--- src/rtl/pulsador_up_down_pkg.sv ---
// Shared definitions for the push-button conditioner:
// pulse FSM state codes and a counter sizing helper.
package pulsador_pkg;

  localparam logic [1:0] IDLE   = 2'd0;
  localparam logic [1:0] HOLD   = 2'd1;
  localparam logic [1:0] REPEAT = 2'd2;

  function automatic int clog2(input int v);
    int r;
    r = 0;
    while ((1 << r) < v) r++;
    return (r < 1) ? 1 : r;
  endfunction

endpackage

--- src/rtl/pulsador_up_down_if.sv ---
// One button channel: raw button level in, pulse request out.
// master drives btn and observes req; slave is the conditioner.
interface pulsador_up_down_if;
  logic btn;
  logic req;

  modport master (output btn, input req);
  modport slave  (input btn, output req);
endinterface

--- src/rtl/pulsador_up_down_canal.sv ---
// One button channel: 2-flop synchronizer, debounce filter and
// pulse/auto-repeat FSM. Ports: clk, rst_n, ch (btn in, req out).
module canal_pulsador
  import pulsador_pkg::*;
#(
  parameter int DEBOUNCE_CYCLES = 500000,
  parameter int HOLD_CYCLES     = 25000000,
  parameter int REPEAT_CYCLES   = 5000000
) (
  input logic               clk,
  input logic               rst_n,
  pulsador_up_down_if.slave ch
);

  localparam int DW = clog2(DEBOUNCE_CYCLES + 1);
  localparam int TMAX = (HOLD_CYCLES > REPEAT_CYCLES) ?
                        HOLD_CYCLES : REPEAT_CYCLES;
  localparam int TW = clog2(TMAX);

  logic          meta_q, sync_q;
  logic          deb_q, deb_d;
  logic [DW-1:0] cnt_q, cnt_d;
  logic [1:0]    state_q, state_d;
  logic [TW-1:0] tmr_q, tmr_d, tmr_inc;
  logic          req;

  assign ch.req = req;

  // The flip happens on the DEBOUNCE_CYCLES-th consecutive
  // mismatching edge, i.e. when the count reaches the limit.
  always_comb begin
    deb_d = deb_q;
    cnt_d = '0;
    if (sync_q != deb_q) begin
      if (cnt_q == DW'(DEBOUNCE_CYCLES - 1)) begin
        deb_d = sync_q;
      end else begin
        cnt_d = cnt_q + 1'b1;
      end
    end
  end

  assign tmr_inc = (&tmr_q) ? tmr_q : tmr_q + 1'b1;

  always_comb begin
    state_d = state_q;
    tmr_d   = tmr_q;
    req     = 1'b0;
    if (!deb_q) begin
      state_d = IDLE;
      tmr_d   = '0;
    end else begin
      unique case (1'b1)
        (state_q == IDLE): begin
          req     = 1'b1;
          state_d = HOLD;
          tmr_d   = '0;
        end
        (state_q == HOLD): begin
          if (tmr_q == TW'(HOLD_CYCLES - 1)) begin
            req     = 1'b1;
            state_d = REPEAT;
            tmr_d   = '0;
          end else begin
            tmr_d = tmr_inc;
          end
        end
        (state_q == REPEAT): begin
          if (tmr_q == TW'(REPEAT_CYCLES - 1)) begin
            req   = 1'b1;
            tmr_d = '0;
          end else begin
            tmr_d = tmr_inc;
          end
        end
        default: begin
          state_d = IDLE;
          tmr_d   = '0;
        end
      endcase
    end
  end

  always_ff @(posedge clk or negedge rst_n) begin
    if (!rst_n) begin
      meta_q  <= 1'b0;
      sync_q  <= 1'b0;
      deb_q   <= 1'b0;
      cnt_q   <= '0;
      state_q <= IDLE;
      tmr_q   <= '0;
    end else begin
      meta_q  <= ch.btn;
      sync_q  <= meta_q;
      deb_q   <= deb_d;
      cnt_q   <= cnt_d;
      state_q <= state_d;
      tmr_q   <= tmr_d;
    end
  end

endmodule

--- src/rtl/pulsador_up_down.sv ---
// Two conditioned buttons feeding a mutually exclusive,
// registered enUP/enDOWN pair for the up/down counter.
module pulsador_up_down
  import pulsador_pkg::*;
#(
  parameter int DEBOUNCE_CYCLES = 500000,
  parameter int HOLD_CYCLES     = 25000000,
  parameter int REPEAT_CYCLES   = 5000000
) (
  input  logic clk,
  input  logic reset,
  input  logic btn_up,
  input  logic btn_down,
  output logic enUP,
  output logic enDOWN
);

  pulsador_up_down_if up_if ();
  pulsador_up_down_if dn_if ();

  assign up_if.btn = btn_up;
  assign dn_if.btn = btn_down;

  canal_pulsador #(
    .DEBOUNCE_CYCLES(DEBOUNCE_CYCLES),
    .HOLD_CYCLES    (HOLD_CYCLES),
    .REPEAT_CYCLES  (REPEAT_CYCLES)
  ) u_up (
    .clk  (clk),
    .rst_n(reset),
    .ch   (up_if)
  );

  canal_pulsador #(
    .DEBOUNCE_CYCLES(DEBOUNCE_CYCLES),
    .HOLD_CYCLES    (HOLD_CYCLES),
    .REPEAT_CYCLES  (REPEAT_CYCLES)
  ) u_dn (
    .clk  (clk),
    .rst_n(reset),
    .ch   (dn_if)
  );

  logic en_up_q, en_up_d;
  logic en_dn_q, en_dn_d;

  // Coincident requests cancel each other; nothing is retried.
  always_comb begin
    en_up_d = up_if.req & ~dn_if.req;
    en_dn_d = dn_if.req & ~up_if.req;
  end

  always_ff @(posedge clk or negedge reset) begin
    if (!reset) begin
      en_up_q <= 1'b0;
      en_dn_q <= 1'b0;
    end else begin
      en_up_q <= en_up_d;
      en_dn_q <= en_dn_d;
    end
  end

  assign enUP   = en_up_q;
  assign enDOWN = en_dn_q;

endmodule

--- config.mk ---
export PLATFORM = ihp-sg13g2
export DESIGN_NAME = pulsador_up_down
export DESIGN_NICKNAME = d
export VERILOG_FILES = /design/src/rtl/pulsador_up_down_pkg.sv /design/src/rtl/pulsador_up_down_if.sv /design/src/rtl/pulsador_up_down_canal.sv /design/src/rtl/pulsador_up_down.sv
export SDC_FILE = /design/constraint.sdc
export NUM_CORES = 1
export LEC_CHECK = 0
export BUFFER_PORTS_ARGS = -buffer_cell sg13g2_buf_2
export CAP_MARGIN = 10
export CORE_ASPECT_RATIO = 0.9
export CORE_MARGIN = 18
export CORE_UTILIZATION = 45
export DETAILED_ROUTE_END_ITERATION = 10
export GPL_TIMING_DRIVEN = 0
export PLACE_DENSITY = 0.77
export SETUP_SLACK_MARGIN = 0.05
export SKIP_CTS_REPAIR_TIMING = 1
export SLEW_MARGIN = 10
export SYNTH_ARGS = -nofsm -noshare
export SYNTH_HDL_FRONTEND = slang
export SYNTH_SLANG_ARGS = --single-unit
--- constraint.sdc ---
create_clock -name clk -period 1.51 [get_ports clk]
set_clock_uncertainty 0.2 [all_clocks]
set_input_delay 0.151 -clock clk [delete_from_list [all_inputs] [get_ports clk]]
set_output_delay 0.151 -clock clk [all_outputs]
set_load 0.02 [all_outputs]
==> metrics, run 1 <==
outcome finished with violations; violated checks hold timing, fanout limit, setup timing; net count of the mapped netlist 518; share of the yosys chip area belonging to registers 0.539; path type of the worst min-delay path input pin to asynchronous set/reset pin; post-detailed-route count of antenna-violating nets 0; DR pass1 iterations 4; Critical Path Max Stage Delay 0.24 ns; number of library cell types mapped by synthesis 34; Die Y 171 µm; Clock Path Buffers 2; number of setup violations in the final report 51; total buffers and inverters traversed by the critical path 3; Root Driver sg13g2_buf_8; global-route wire length before repair 23,000 µm; Worst-Skew Late Latency 0.30 ns; final hold slack -0.00441 ns; remaining design rule violation count 0; Layout area overhead 23.2%; mean cell area of the mapped netlist 17.7 µm²; arrival time reported for the critical path endpoint 1.63 ns; post-synthesis instance total 514; number of tap cells added at floorplan 0; DR WL/cell 24.3 µm; power per cell area 544 mW/mm²; count of antenna diodes in the layout 0; share of final-layout standard cells stronger than drive strength 1 0.198; unrepaired setup endpoints after global routing true; post-DP HPWL 9660 µm; Placeable Area 0.0197 mm²; overall die area 0.0318 mm²; number of antenna violations at the first check in global routing 0; Setup crit start kind flop; critical-path cell list nand4_1 -> nor4_2 -> and4_1 -> buf_8 -> buf_16 -> buf_1 -> and2_1 -> and2_1 -> nor3_1; total routing usage reported by global routing 0.0613; total congestion overflow 0; CP Capture Type flop; floorplan row count 35; violation count after the first detailed-route iteration 194; biggest fanout along the worst timing path 7; worst rel slew slack 0.884; largest net degree at the start of global routing 17; total number of vias 3,999; pins over their fanout limit 1; number of buffer cells added on primary ports 5; Total Power Consumption 6.10 mW; width of the die 186 µm; top-level I/O count 6; VDD IR max 6.36 mV; cell area after placement 0.00939 mm²; family with the most delay on the worst path simple AND/OR/NAND/NOR gates; most frequent cells in the layout 84 x sg13g2_dfrbpq_1, 74 x sg13g2_buf_1, 57 x sg13g2_nor2_1; maximum capacitance violations 0; transition time of the tightest slew-check pin 0.292 ns; timing-limited maximum frequency 0.604 GHz; Hold Vio Cnt, Final 1; count of placed standard cells in the final layout, fillers left out 626; TritonCTS Buffers 17; Most common cell on crit path sg13g2_and2_1; Min Clock Period, post-route 1.66 ns; most frequent standard cell in the layout excluding fill and tap cells sg13g2_dfrbpq_1; via count of the first global-routing pass 3,731; cell area after layout 0.0112 mm²; via-per-instance ratio 6.39; reported leakage power 617 nW; flop and latch count out of synthesis 100; count of warnings emitted by yosys 1; nets 620; setup TNS after final layout -4.34 ns; slack of the critical path -0.145 ns; total clock sinks 100; Clk pin slew, worst setup/hold paths 0.03 ns; final routed wirelength across all metal layers 15,200 µm; CTS tree built; Synth Flop Type sg13g2_dfrbpq_1; cell with the largest stage delay on the worst path sg13g2_dfrbpq_1; Routability Congestion 0.447; initial cell density of the core 0.461; Worst Path Required 1.49 ns; CTS H-tree depth 4; portion of the clock cycle consumed by the worst path in the final layout 1.10; Syn Std Cell Area 0.00910 mm²; cell count after placement 545; classification of the worst setup path flop to flop; number of slew-limit violations in the final report 0
[routing by layer]
metal / vias up / share of wire / wire [µm] / GRT usage
Metal2: 1852 / 0.56 / 8560 / 0.166
Metal5: - / 0 / 0 / 0
Metal3: 106 / 0.39 / 5980 / 0.0880
Metal1: 2041 / - / - / -
Metal4: 0 / 0.043 / 654 / 0
[flip-flops by register name, indices dropped and copies added (netlist names)]
name / flops
u_up.state_q: 2
u_dn.cnt_q: 19
u_dn.meta_q: 1
u_dn.sync_q: 1
enDOWN: 1
u_up.sync_q: 1
u_dn.tmr_q: 25
u_up.tmr_q: 25
u_up.meta_q: 1
u_dn.state_q: 2
u_up.cnt_q: 19
u_dn.deb_q: 1
enUP: 1
u_up.deb_q: 1
[final timing paths]
| kind | slack (ns) | start | to | cells after the start |
|---|---|---|---|---|
| max in group asynchronous | 0.43 | reset | u_dn.cnt_q[8] | 5 |
| min in group clk | 0 | u_dn.meta_q | u_dn.sync_q | 0 |
| hold reg to reg | -0.004 | u_dn.meta_q | u_dn.sync_q | 0 |
| hold / removal | -0.004 | reset | u_up.tmr_q[24] | 2 |
| setup / recovery | -0.15 | u_up.tmr_q[8] | u_up.tmr_q[22] | 9 |
| setup reg to reg | -0.15 | u_up.tmr_q[8] | u_up.tmr_q[22] | 9 |
[logic make-up after synthesis]
family,share of synthesized area
simple gates,0.228
flops,0.539
compound gates,0.0720
xor+xnor,0.105
buf+inv,0.0475
mux,0.00818
[power breakdown]
| group | switching [mW] | internal (mW) | total (mW) |
|---|---|---|---|
| Sequential | 0.00808 | 3.60 | 3.61 |
| Clock | 0.797 | 1.61 | 2.41 |
| Combinational | 0.0579 | 0.0242 | 0.0821 |
| Total | 0.863 | 5.24 | 6.10 |
[Yosys cell counts, types with 4 or more instances]
cell | count | area share
sg13g2_o21ai_1 | 13 | 0.013
sg13g2_nand2_1 | 35 | 0.028
sg13g2_nor4_1 | 9 | 0.011
sg13g2_xor2_1 | 34 | 0.054
sg13g2_nand4_1 | 20 | 0.024
sg13g2_nor2_1 | 59 | 0.047
sg13g2_a21o_1 | 4 | 0.0056
sg13g2_nand3_1 | 25 | 0.025
sg13g2_buf_4 | 5 | 0.0080
sg13g2_and2_1 | 13 | 0.013
sg13g2_inv_1 | 20 | 0.012
sg13g2_buf_1 | 14 | 0.011
sg13g2_buf_2 | 7 | 0.0070
sg13g2_nor3_1 | 12 | 0.012
sg13g2_dfrbpq_1 | 100 | 0.54
sg13g2_and4_1 | 12 | 0.019
sg13g2_or2_1 | 4 | 0.0040
sg13g2_a21oi_1 | 52 | 0.052
sg13g2_xnor2_1 | 32 | 0.051
sg13g2_nand2b_1 | 4 | 0.0040
sg13g2_nor2b_1 | 16 | 0.016
[stage by stage]
| stage | setup WS (ns) | util | hold slack [ns] |
|---|---|---|---|
| 5_1_grt | -0.263 | 0.567 | -0.00942 |
| 2_1_floorplan | 0.0270 | - | -0.0168 |
| 3_3_place_gp | -0.299 | 0.466 | -0.00906 |
| 3_5_place_dp | -0.616 | 0.476 | -0.00432 |
| 4_1_cts | -0.645 | 0.517 | -0.268 |
| 6_report | -0.145 | 0.567 | -0.00441 |
[layout make-up]
type | instances | area (µm²)
Clock buffer | 17 | 749
Multi-Input combinational cell | 364 | 4010
Inverter | 20 | 109
Buffer | 28 | 450
Clock inverter | 12 | 65.3
Timing Repair Buffer | 85 | 896
Sequential cell | 100 | 4930
Fill cell | 985 | 8540
Note: power is estimated with default switching activity, not from simulation.
==> run 2: changes to the inputs <==
Settings changed: TNS_END_PERCENT set to 10.
==> metrics, run 2 (synthesis gave the netlist of run 1 again) <==
worst setup timing slack at the placement stage -0.467 ns (+0.149 ns); portion of the clock cycle consumed by the worst path in the final layout 1.13 (+0.0327); nets 610 (-1.6%); internal power 5.24 mW (about the same); arrival time reported for the critical path endpoint 1.69 ns (+0.06 ns); Hold Vio Cnt, Final 1 (unchanged); worst hold path depth 0; Setup crit start kind flop; number of slew-limit violations in the final report 0 (unchanged); proportion of power drawn by combinational gates 0.013 (about the same); floorplan row count 35 (unchanged); largest net degree at the start of global routing 17 (unchanged); initial cell density of the core 0.461 (unchanged); path type of the worst min-delay path flop to flop; power per cell area 555 mW/mm² (+2.0%); overall die area 0.0318 mm² (unchanged); via count of the first global-routing pass 3,820 (+2.4%); final hold slack -0.00169 ns (+0.00271 ns); Register-to-Register Path Depth 8 (-1); clock share of power 0.393 (about the same); Placeable Area 0.0197 mm² (unchanged); DR WL/cell 23.9 µm (-1.7%); via-per-instance ratio 6.46 (+1.2%); Layout area overhead 20.5%; violated checks hold timing, fanout limit, setup timing; share of final-layout standard cells stronger than drive strength 1 0.185 (-0.0130); number of buffer cells added on primary ports 5 (unchanged); largest registers ranked by flip-flop count u_dn.tmr_q (25), u_up.tmr_q (25); R2R Path Start u_up.tmr_q[8]; Routability Congestion 0.449 (+0.52%); worst min-delay path endpoint u_dn.sync_q; pins over their fanout limit 1 (unchanged); CTS H-tree depth 4 (unchanged); most frequent cells in the layout 88 x sg13g2_dfrbpq_1, 56 x sg13g2_buf_1, 53 x sg13g2_nor2_1; total routing usage reported by global routing 0.0611 (-0.000249); DR pass1 iterations 5 (+1); cell count after placement 545 (unchanged); violation count after the first detailed-route iteration 270 (+39%); number of tap cells added at floorplan 0 (unchanged); setup TNS after final layout -4.64 ns (-0.293 ns); total congestion overflow 0 (unchanged); worst rel slew slack 0.883 (about the same); VDD IR max 12.6 mV (+97%); cell area after layout 0.0110 mm² (-2.2%); final routed wirelength across all metal layers 14,700 µm (-3.3%); slack of the critical path -0.195 ns (-0.0494 ns); Min Clock Period, post-route 1.70 ns (+0.0494 ns); unrepaired setup endpoints after global routing true; number of antenna violations at the first check in global routing 0 (unchanged); Root Driver sg13g2_buf_8; r2r endpoint u_up.tmr_q[23]; total clock sinks 100 (unchanged); net switching power figure 0.846 mW (-2.0%); start point of the worst min-delay path u_dn.meta_q; post-DP HPWL 9880 µm (+2.3%); cell area after placement 0.00935 mm² (-0.50%); reported leakage power 626 nW (+1.6%); count of antenna diodes in the layout 0 (unchanged); power share of the sequential group 0.594 (+0.002); outcome finished with violations; width of the die 186 µm (unchanged); Worst-Skew Late Latency 0.30 ns (about the same); top-level I/O count 6 (unchanged); biggest fanout along the worst timing path 5 (-2); maximum capacitance violations 0 (unchanged); Sw Share 0.139 (-0.00246); CTS tree built; Die Y 171 µm (unchanged); Worst Path Required 1.49 ns (about the same); transition time of the tightest slew-check pin 0.294 ns (+0.00167 ns); CP Capture Type flop; most frequent standard cell in the layout excluding fill and tap cells sg13g2_dfrbpq_1; global-route wire length before repair 23,000 µm (about the same); Clk pin slew, worst setup/hold paths 0.03 ns (about the same); classification of the worst setup path flop to flop; count of placed standard cells in the final layout, fillers left out 616 (-1.6%); Clock Path Buffers 2 (unchanged); TritonCTS Buffers 17 (unchanged); total number of vias 3,981 (-0.45%); timing-limited maximum frequency 0.587 GHz (-2.9%); post-detailed-route count of antenna-violating nets 0 (unchanged); number of setup violations in the final report 53 (+3.9%); setup slack of the worst register-to-register path -0.19 ns (-0.05 ns); remaining design rule violation count 0 (unchanged)
-- run 2: layout make-up --
cell class              instances  area, µm²
fillers                      1017       8790
flip-flops and latches        100       4920
multi-input cells             364       3920
repair buffers                 73        753
clock buffers                  17        749
plain buffers                  30        435
inverters                      20        109
clock inverters                12       65.3
-- run 2: worst max-delay path: stages (launching register included) --
cell,delay (ns)
sg13g2_dfrbpq_1,0.24
sg13g2_nand4_1,0.23
sg13g2_nor4_2,0.22
sg13g2_and4_1,0.23
sg13g2_buf_8,0.09
sg13g2_buf_16,0.07
sg13g2_nand3_1,0.10
sg13g2_mux2_1,0.15
sg13g2_and2_1,0.08
-- run 2: metal layers --
metal | track usage | wire, µm | up-vias
Metal1 | - | - | 2021
Metal2 | 0.159 | 8320 | 1843
Metal3 | 0.0922 | 5760 | 115
Metal4 | 0 | 609 | 2
Metal5 | 0 | 5 | -
-- run 2: worst max-delay path by stage --
stage | from | endpoint | slack, ns
3_5_place_dp | u_dn.tmr_q[0] | u_dn.tmr_q[11] | -0.47
4_1_cts | u_dn.tmr_q[0] | u_dn.tmr_q[10] | -0.48
5_1_grt | u_up.tmr_q[0] | u_up.tmr_q[23] | -0.24
6_report | u_up.tmr_q[8] | u_up.tmr_q[23] | -0.19
3_3_place_gp | reset | u_dn.tmr_q[15] | -0.30
2_1_floorplan | u_up.tmr_q[0] | u_up.tmr_q[23] | 0.03
-- run 2: through the flow --
step           utilization  total power, mW
2_1_floorplan            -             3.66
3_5_place_dp         0.473             3.72
5_1_grt              0.555             6.23
4_1_cts              0.514             6.10
6_report             0.555             6.08
3_3_place_gp         0.464             3.70
-- run 2: power groups by stage --
stage | Clock [mW] | Sequential, mW | Combinational (mW)
6_report | 2.39 | 3.62 | 0.0806
5_1_grt | 2.52 | 3.61 | 0.0899
4_1_cts | 2.42 | 3.61 | 0.0738
3_5_place_dp | 0 | 3.64 | 0.0737
3_3_place_gp | 0 | 3.65 | 0.0572
2_1_floorplan | 0 | 3.64 | 0.0191
